<file path="src/rtl/serial_subtractor.sv">
// Bit-serial two's-complement subtractor: diff = a - b - borrow_in, one bit per clock, LSB first.
// Start/done handshake; results and flags hold until the next accepted start.
module serial_subtractor #(
  parameter int unsigned WIDTH = 8
) (
  input  logic             clk,
  input  logic             rst_n,
  input  logic             start,
  input  logic [WIDTH-1:0] a,
  input  logic [WIDTH-1:0] b,
  input  logic             borrow_in,
  output logic             busy,
  output logic             done,
  output logic [WIDTH-1:0] diff,
  output logic             borrow_out,
  output logic             zero,
  output logic             overflow
);

  localparam int unsigned CntW = $clog2(WIDTH);

  typedef enum logic [1:0] {StIdle, StShift, StDone} state_e;

  state_e            state_q, state_d;
  logic [CntW-1:0]   cnt_q, cnt_d;
  logic [WIDTH-1:0]  ra_q, ra_d;
  logic [WIDTH-1:0]  rb_q, rb_d;
  logic [WIDTH-1:0]  sr_q, sr_d;
  logic              br_q, br_d;
  logic              a_msb_q, a_msb_d;
  logic              b_msb_q, b_msb_d;
  logic              borrow_q, borrow_d;
  logic              zero_q, zero_d;
  logic              ovf_q, ovf_d;

  logic              x, y, d_bit, br_nxt;
  logic [WIDTH-1:0]  diff_fin;

  always_comb begin
    state_d  = state_q;
    cnt_d    = cnt_q;
    ra_d     = ra_q;
    rb_d     = rb_q;
    sr_d     = sr_q;
    br_d     = br_q;
    a_msb_d  = a_msb_q;
    b_msb_d  = b_msb_q;
    borrow_d = borrow_q;
    zero_d   = zero_q;
    ovf_d    = ovf_q;

    // Full-subtractor cell on the current LSBs
    x        = ra_q[0];
    y        = rb_q[0];
    d_bit    = x ^ y ^ br_q;
    br_nxt   = (~x & y) | (~(x ^ y) & br_q);
    diff_fin = {d_bit, sr_q[WIDTH-1:1]};

    case (state_q)
      StIdle: begin
        if (start) begin
          ra_d    = a;
          rb_d    = b;
          br_d    = borrow_in;
          a_msb_d = a[WIDTH-1];
          b_msb_d = b[WIDTH-1];
          cnt_d   = '0;
          state_d = StShift;
        end
      end
      StShift: begin
        ra_d  = ra_q >> 1;
        rb_d  = rb_q >> 1;
        sr_d  = diff_fin;
        br_d  = br_nxt;
        cnt_d = cnt_q + 1'b1;
        if (cnt_q == CntW'(WIDTH - 1)) begin
          // Last bit: diff_fin is the complete result, so flags update together with it
          state_d  = StDone;
          cnt_d    = '0;
          borrow_d = br_nxt;
          zero_d   = (diff_fin == '0);
          ovf_d    = (a_msb_q != b_msb_q) && (d_bit != a_msb_q);
        end
      end
      StDone:  state_d = StIdle;
      default: state_d = StIdle;
    endcase
  end

  always_ff @(posedge clk or negedge rst_n) begin
    if (!rst_n) begin
      state_q  <= StIdle;
      cnt_q    <= '0;
      ra_q     <= '0;
      rb_q     <= '0;
      sr_q     <= '0;
      br_q     <= 1'b0;
      a_msb_q  <= 1'b0;
      b_msb_q  <= 1'b0;
      borrow_q <= 1'b0;
      zero_q   <= 1'b0;
      ovf_q    <= 1'b0;
    end else begin
      state_q  <= state_d;
      cnt_q    <= cnt_d;
      ra_q     <= ra_d;
      rb_q     <= rb_d;
      sr_q     <= sr_d;
      br_q     <= br_d;
      a_msb_q  <= a_msb_d;
      b_msb_q  <= b_msb_d;
      borrow_q <= borrow_d;
      zero_q   <= zero_d;
      ovf_q    <= ovf_d;
    end
  end

  assign busy       = (state_q == StShift);
  assign done       = (state_q == StDone);
  assign diff       = sr_q;
  assign borrow_out = borrow_q;
  assign zero       = zero_q;
  assign overflow   = ovf_q;

endmodule
</file>
<file path="config.mk">
export PLATFORM = ihp-sg13g2
export DESIGN_NAME = serial_subtractor
export DESIGN_NICKNAME = d
export VERILOG_FILES = /design/src/rtl/serial_subtractor.sv
export SDC_FILE = /design/constraint.sdc
export NUM_CORES = 1
export LEC_CHECK = 0
export BUFFER_PORTS_ARGS = -buffer_cell sg13g2_buf_4
export CORE_MARGIN = 24
export CORE_UTILIZATION = 45
export CTS_BUF_LIST = sg13g2_buf_8
export DETAILED_ROUTE_END_ITERATION = 8
export HOLD_SLACK_MARGIN = 0.03
export PLACE_DENSITY_LB_ADDON = 0.1
export REMOVE_ABC_BUFFERS = 1
export SLEW_MARGIN = 40
export SYNTH_ARGS = -nofsm -noshare
export SYNTH_HDL_FRONTEND = slang
export SYNTH_SLANG_ARGS = --single-unit
export TNS_END_PERCENT = 20
</file>
<file path="constraint.sdc">
create_clock -name clk -period 1.02 [get_ports clk]
set_input_delay 0.204 -clock clk [delete_from_list [all_inputs] [get_ports clk]]
set_output_delay 0.204 -clock clk [all_outputs]
set_load 0.05 [all_outputs]
</file>
==> flow_summary.ini, run 1 <==
[run_status]
outcome = complete, no violations

[timing]
fmax_ghz = 1.06
rsz0062_at_grt = no
tightest_slew_ns = 0.233
slew_viol_final = 0
min_period_ns = 0.943
setup_viol_count_final = 0
finClkSkew_ns = 0.00205
layout_setup_ws_ns = 0.0766
hold_ws_ns = 0.234
slew_headroom = 0.907
tns_ns = 0
period_share = 0.925
finalHoldViolCount = 0
drv_fanout = 0

[synth]
yosys.area_share.simple = 0.155
synth_xor_area_frac = 0.00993
synth_area_leaders = dfrbpq_1, mux2_1, o21ai_1
synth_ff_type = dfrbpq_1
yosys_register_bits = 35
postSynthAreaPerCell_um2 = 18.3
synthCells = 160
netlist.area_leader.share = 0.587
syn-cell-area_mm2 = 0.00292
yosysWarningCount = 1
synth_top_area_cell = dfrbpq_1
seq_area_frac_synth = 0.587
yosysMostFrequentCell = dfrbpq_1
synth_compound_area_frac = 0.130
synth_comb_area_leader = simple AND/OR/NAND/NOR gates
synth_cell_type_count = 23
synth_mux_area_frac = 0.0807
synthTopCellsByCount = dfrbpq_1, nand2_1, o21ai_1

[route]
wl_per_cell_um = 24.6
num_vias = 1262
dr.pass1.iters = 4
first_iter_violations = 57
drtAntennaViolNets = 0
wirelength_um = 5380
drcViolationCount = 0
vias_per_cell = 5.76

[die]
tap_cells = 0
dieArea_mm2 = 0.0165
rows = 20
dieWidth_um = 129
die_h_um = 129
core_mm2 = 0.00606
boundaryPins = 33
initial_core_util = 0.482

[clock_network]
htree_levels = 3
clock_sinks = 35
cts_setup_buffers = 0
numCtsBuffers = 9
clk_pin_slew_worst_paths_ns = 0.03
cts_root_buf = buf_8
cts_tree = built
clock_path_buffers = 2
clock_latency_ns = 0.17

[worst_setup_path]
cp_data_arrival_time_ns = 0.98
crit_chain = xor2_1 -> xnor2_1 -> mux2_1 -> o21ai_1
end_kind = register
critPathSlowestCell = dfrbpq_1
crit_fanout = 4
cp-start-kind = register
slowest_delay_ns = 0.22
required_ns = 1.06
critical_path_class = register to register

[cells_and_area]
area_growth_pct = 28.0
fillers = 317
drive_above_1_share = 0.237
nNetsFinal = 236
multi_input_area_mm2 = 0.00110
diodes = 0
regArea_mm2 = 0.00172

[worst_hold_path]
hold_class = input pin to register

[global_routing]
grt_pass1_vias = 1361
grt.overflow.total = 0
grt_max_degree = 9
grt_pass1_wl_um = 8630
antenna_found_initial = 0
grtUsageTotal = 0.0493

[placed_design]
dp_hpwl_um = 4200
port_buffers = 32
pre_cts_slack_ns = 0.0619
routabilityCongestion = 0.484

[power]
powerDensity_mw_per_mm2 = 1610
leakage_nw = 172
irDropWorstVdd_v = 0.00966

[flow_run]
max_cap_violations = 0
==> cell type report <==
| cell class | instances | share of cell area |
|---|---|---|
| flip-flops and latches | 35 | 0.459 |
| clock buffers | 9 | 0.0567 |
| repair buffers | 53 | 0.175 |
| clock inverters | 5 | 0.00727 |
| inverters | 6 | 0.00970 |
| multi-input cells | 111 | 0.293 |
==> report_power, final <==
part	internal [W]	total, W	switching, W
Clock	0.000661	0.00104	0.000375
Sequential	0.00271	0.00300	0.000293
Combinational	0.000923	0.00197	0.00105
==> worst max-delay path: cells and delay by family, from the launching register on <==
kind / cells / cell delay, ns
AO/OA/AOI/OAI: 1 / 0.07
XOR/XNOR: 2 / 0.32
flip-flops: 1 / 0.22
multiplexers: 1 / 0.20
==> kinds of logic after synthesis <==
kind of cell	after synthesis
XOR/XNOR	2
buffers and inverters	14
flip-flops	35
multiplexers	13
AO/OA/AOI/OAI	41
AND/OR/NAND/NOR	55
==> layer usage <==
layer / track usage / routed length [um] / up-vias
Metal2: 0.124 / 3020 / 560
Metal3: 0.0782 / 2320 / 12
Metal5: 0 / 0 / -
Metal1: - / - / 690
Metal4: 0 / 41 / 0
==> timing repair <==
action	CTS	global route
gates resized for setup	2	3
hold buffers	0	0
endpoints found under the setup margin	1	10
==> layout by cell type, fill, tap and decap left out, drive strengths merged <==
master | netlist | layout
buf | 8 | 62
dfrbpq | 35 | 35
nand2 | 24 | 24
o21ai | 22 | 22
a21oi | 15 | 15
and2 | 14 | 14
mux2 | 13 | 13
inv | 6 | 11
nor2 | 7 | 7
a22oi | 4 | 4
nand4 | 2 | 2
nor3 | 2 | 2
nand2b | 2 | 2
xor2 | 1 | 1
xnor2 | 1 | 1
or2 | 1 | 1
nor4 | 1 | 1
nand3 | 1 | 1
nor2b | 1 | 1
==> sequential cells by signal (all words and copies together) (netlist names) <==
signal,count
diff,8
ra_q,8
rb_q,8
cnt_q,3
state_q,2
a_msb_q,1
b_msb_q,1
borrow_out,1
br_q,1
overflow,1
zero,1
==> path summary, 6_finish.rpt <==
path                         start        to  slack (ns)  cells past startpoint
setup / recovery           rb_q[0]  overflow        0.08                      4
hold / removal                a[7]   a_msb_q        0.23                      2
setup reg to reg           rb_q[0]  overflow        0.08                      4
hold reg to reg            rb_q[4]   rb_q[4]        0.28                      2
max in group asynchronous    rst_n   ra_q[7]        0.47                      2
min in group asynchronous    rst_n   diff[0]        0.25                      1
==> metrics by stage <==
stage	utilization	cells	cell area (um^2)	total power [W]
3_3_place_gp	0.573	205	3470	0.00488
4_1_cts	0.615	219	3730	0.00604
2_1_floorplan	-	152	2850	0.00423
3_5_place_dp	0.573	205	3470	0.00495
6_report	0.617	219	3740	0.00601
5_1_grt	0.617	219	3740	0.00635
(Power assumes the default switching activity.)
==> run 2, diff against run 1 <==
Settings changed: CAP_MARGIN set to 10, CORE_UTILIZATION 45 to 50, TNS_END_PERCENT 20 to 30.
==> run 2 against run 1 <==
  * Non-clock buffer count stayed put
  * Worst hold slack better by 0.0013 ns
  * Register-to-register slack better by 0.02 ns
  * Critical path depth is 1 higher
  * Combinational power hardly changed
  * Clock-buffer cell count stayed put
  * Die area is 6.3% lower
  * Sequential power hardly changed
  * Global-route usage is 0.17 points higher
  * Largest cell class unchanged
==> flow_summary.ini, run 2 (synthesis results as in run 1) <==
[timing]
slew_headroom = 0.910
hold_ws_ns = 0.235
setup_viol_count_final = 0
slew_viol_final = 0
tns_ns = 0
tightest_slew_ns = 0.226
period_share = 0.909
fmax_ghz = 1.08
finClkSkew_ns = 0.00273
layout_setup_ws_ns = 0.0928
min_period_ns = 0.927
finalHoldViolCount = 0
drv_fanout = 0
rsz0062_at_grt = no

[route]
dr.pass1.iters = 4
wirelength_um = 5270
num_vias = 1256
drtAntennaViolNets = 0
drcViolationCount = 0
vias_per_cell = 5.74
wl_per_cell_um = 24.1
first_iter_violations = 52

[clock_network]
clock_sinks = 35
cts_root_buf = buf_8
clock_path_buffers = 2
clock_latency_ns = 0.17
numCtsBuffers = 9
holdBufCountCts = 0
htree_levels = 3
clk_pin_slew_worst_paths_ns = 0.03
cts_tree = built

[worst_setup_path]
cp-start-kind = register
reg2reg_depth = 4
reg2reg_slack_ns = 0.10
cp_data_arrival_time_ns = 0.72
rr_endpoint = overflow
crit_start = state_q[1]
end_kind = output pin
required_ns = 0.82
crit_fanout = 8
critical_path_class = register to output pin
timing.rr.start = br_q
crit_end = busy

[placed_design]
routabilityCongestion = 0.505
dp_hpwl_um = 4170
post_dp_cell_area_mm2 = 0.00345
port_buffers = 32
pre_cts_slack_ns = 0.0551

[cells_and_area]
final_cell_mix = dfrbpq_1, buf_4, nand2_1, o21ai_1
layout_commonest_cell = dfrbpq_1
design_area_mm2 = 0.00374
drive_above_1_share = 0.242
area_growth_pct = 28.1
nNetsFinal = 236
final_util = 0.683
diodes = 0

[die]
dieArea_mm2 = 0.0155
rows = 19
boundaryPins = 33
dieWidth_um = 124
core_mm2 = 0.00548
initial_core_util = 0.533
die_h_um = 124
tap_cells = 0

[power]
irDropWorstVdd_v = 0.00705
leakage_nw = 136
powerDensity_mw_per_mm2 = 1610

[run_status]
outcome = complete, no violations

[global_routing]
grt_pass1_vias = 1314
grtUsageTotal = 0.0510
grt_max_degree = 9
grt_pass1_wl_um = 8630
grt.overflow.total = 0
antenna_found_initial = 0

[flow_run]
max_cap_violations = 0

[worst_hold_path]
hold_class = input pin to register
[run 2: cell count changes in the layout (fill, tap and decap cells not counted)]
cell	change
buf_2	-1
dfrbpq_1	-2
buf_1	+1
dfrbpq_2	+2
[run 2: routing by layer]
| layer | GRT usage | vias to the layer above | routed length [um] |
|---|---|---|---|
| Metal5 | 0 | - | 0 |
| Metal4 | 0 | 0 | 101 |
| Metal3 | 0.0763 | 12 | 2210 |
| Metal2 | 0.135 | 554 | 2950 |
| Metal1 | - | 690 | - |
[run 2: cell type report]
class | count | area (um^2)
Multi-Input combinational cell | 111 | 1100
Inverter | 6 | 36.3
Fill cell | 265 | 1740
Timing Repair Buffer | 53 | 651
Clock buffer | 9 | 212
Sequential cell | 35 | 1720
Clock inverter | 5 | 27.2
[run 2: report_power, final]
group,switching (W),internal [W],total (W)
logic,0.00105,0.000936,0.00199
registers,0.000296,0.00272,0.00301
clock network,0.000378,0.000661,0.00104
[run 2: stage by stage]
step | cells | total power, W
final | 219 | 0.00604
after global routing | 219 | 0.00638
after CTS | 216 | 0.00602
after detailed placement | 202 | 0.00494
after global placement | 202 | 0.00486
after floorplan | 152 | 0.00423
[run 2: worst min path at each step]
stage | start | to | slack [ns] | depth (start not counted)
floorplan | ra_q[1] | ra_q[1] | 0.26 | 2
detailed placement | rb_q[3] | rb_q[3] | 0.28 | 2
global placement | rb_q[4] | rb_q[4] | 0.27 | 2
finish | a[7] | a_msb_q | 0.23 | 2
CTS | a[7] | a_msb_q | 0.23 | 2
global route | a[7] | a_msb_q | 0.22 | 2
[run 2: critical path, cell delays in order, from the launching register on]
cell      delay (ns)
dfrbpq_1        0.18
inv_2           0.04
nand2_2         0.08
inv_2           0.07
buf_8           0.10
buf_8           0.09
[run 2: what timing repair did]
action,CTS,global route
resized for setup,3,3
pin swaps,0,3
setup buffers,0,3
endpoints found under the setup margin,1,7
==> run 3, diff against run 2 <==
--- a/config.mk
+++ b/config.mk
@@ -8,6 +8,8 @@
 export BUFFER_PORTS_ARGS = -buffer_cell sg13g2_buf_4
 export CAP_MARGIN = 10
+export CELL_PAD_IN_SITES_DETAIL_PLACEMENT = 0
+export CELL_PAD_IN_SITES_GLOBAL_PLACEMENT = 1
 export CORE_MARGIN = 24
-export CORE_UTILIZATION = 50
+export CORE_UTILIZATION = 41
 export CTS_BUF_LIST = sg13g2_buf_8
 export DETAILED_ROUTE_END_ITERATION = 8
==> constraint.sdc (replaced) <==
create_clock -name clk -period 1.02 [get_ports clk]
set_input_delay 0.204 -clock clk [delete_from_list [all_inputs] [get_ports clk]]
set_output_delay 0.204 -clock clk [all_outputs]
set_load 0.1 [all_outputs]
==> run 3 against run 2 <==
  * Cell area grew 0.53%
  * Highest routed layer unchanged
  * Non-clock buffer count is 2 higher
  * Critical path type unchanged
  * Critical endpoint is now done
  * First-iteration DRC count increased by 15%
==> flow_summary.ini, run 3 (synthesis results as in run 1) <==
[run_status]
outcome = complete, no violations

[worst_setup_path]
critical_path_class = register to output pin
crit_fanout = 8
end_kind = output pin
cp-start-kind = register
cp_data_arrival_time_ns = 0.77
required_ns = 0.82

[route]
wl_per_cell_um = 24.4
vias_per_cell = 5.65
num_vias = 1249
dr.pass1.iters = 3
first_iter_violations = 60
wirelength_um = 5400
drtAntennaViolNets = 0
drcViolationCount = 0

[timing]
slew_headroom = 0.911
tightest_slew_ns = 0.224
fmax_ghz = 1.02
min_period_ns = 0.978
rsz0062_at_grt = yes
setup_viol_count_final = 0
period_share = 0.959
drv_fanout = 0
finClkSkew_ns = 0.00152
slew_viol_final = 0
finalHoldViolCount = 0

[die]
initial_core_util = 0.438
rows = 21
boundaryPins = 33
die_h_um = 132
dieArea_mm2 = 0.0175
tap_cells = 0
core_mm2 = 0.00667
dieWidth_um = 132

[cells_and_area]
nNetsFinal = 238
layout_commonest_cell = dfrbpq_1
final_cell_mix = dfrbpq_1, buf_4, nand2_1, o21ai_1, buf_1
drive_above_1_share = 0.222
design_area_mm2 = 0.00376
final_util = 0.564
diodes = 0
area_growth_pct = 28.7
layoutNonFillerInstCount = 221

[clock_network]
clock_sinks = 35
cts_tree = built
clock_latency_ns = 0.17
clk_pin_slew_worst_paths_ns = 0.03
holdBufCountCts = 0
cts_root_buf = buf_8
numCtsBuffers = 9
cts_setup_buffers = 0
clock_path_buffers = 2
htree_levels = 3

[global_routing]
grt_max_degree = 9
grt.overflow.total = 0
antenna_found_initial = 0
grt_pass1_wl_um = 8730
grt_pass1_vias = 1346
grtUsageTotal = 0.0453

[flow_run]
max_cap_violations = 0

[power]
powerDensity_mw_per_mm2 = 1710
leakage_nw = 205
irDropWorstVdd_v = 0.00611

[placed_design]
routabilityCongestion = 0.510
dp_hpwl_um = 4160
post_dp_cell_area_mm2 = 0.00350
placed_cells = 207
port_buffers = 32

[worst_hold_path]
hold_class = input pin to register
==> run 3: cell count changes in the layout (fill, tap and decap cells not counted) <==
| cell | before | now |
|---|---|---|
| inv_4 | 0 | 1 |
| dfrbpq_1 | 32 | 35 |
| buf_4 | 31 | 30 |
| buf_1 | 15 | 18 |
| buf_2 | 5 | 4 |
| buf_8 | 11 | 12 |
| dfrbpq_2 | 3 | 0 |
| inv_2 | 2 | 1 |
==> run 3: area by class of cell <==
type                       instances  area (um^2)
multi-input combinational        111         1100
clock inverter                     5         27.2
timing repair buffer              55          673
fill                             379         2900
inverter                           6         39.9
sequential                        35         1710
clock buffer                       9          212
==> run 3: critical path, stage by stage, from the launching register on <==
cell and delay (ns):
dfrbpq_1 0.19, buf_1 0.15, nor2_1 0.13, buf_8 0.14
==> run 3: what timing repair did <==
action,in CTS,in global routing
hold endpoints to repair,0,0
endpoints found under the setup margin,1,12
gates resized for setup,1,4
==> run 3: stage by stage <==
stage	setup WS [ns]	hold slack [ns]	power [W]	setup TNS [ns]
final	0.0419	0.236	0.00642	0
after global routing	-0.0412	0.225	0.00677	-0.0412
after CTS	0.00900	0.229	0.00647	0
after detailed placement	0.0714	0.276	0.00538	0
after global placement	0.0879	0.271	0.00533	0
after floorplan	-0.492	0.262	0.00462	-10.89
==> run 3: where the power goes <==
part           switching (W)  internal, W
combinational        0.00145     0.000934
sequential          0.000285      0.00271
clock               0.000388     0.000661
total                0.00212      0.00430
==> run 3: metal layers <==
metal	share of wire	up-vias	wire [um]	global-route usage
Metal2	0.57	556	3050	0.118
Metal3	0.43	2	2340	0.0689
Metal1	-	691	-	-
Metal4	0.0013	0	7	0
Metal5	0	-	0	0
==> run 3: worst paths after layout <==
kind | start | end | slack [ns] | cells past startpoint
min in group asynchronous | rst_n | b_msb_q | 0.34 | 2
setup reg to reg | rb_q[0] | overflow | 0.09 | 4
hold reg to reg | rb_q[1] | rb_q[1] | 0.28 | 2
hold / removal | a[7] | a_msb_q | 0.24 | 2
setup / recovery | state_q[0] | done | 0.04 | 3
max in group asynchronous | rst_n | diff[3] | 0.49 | 2
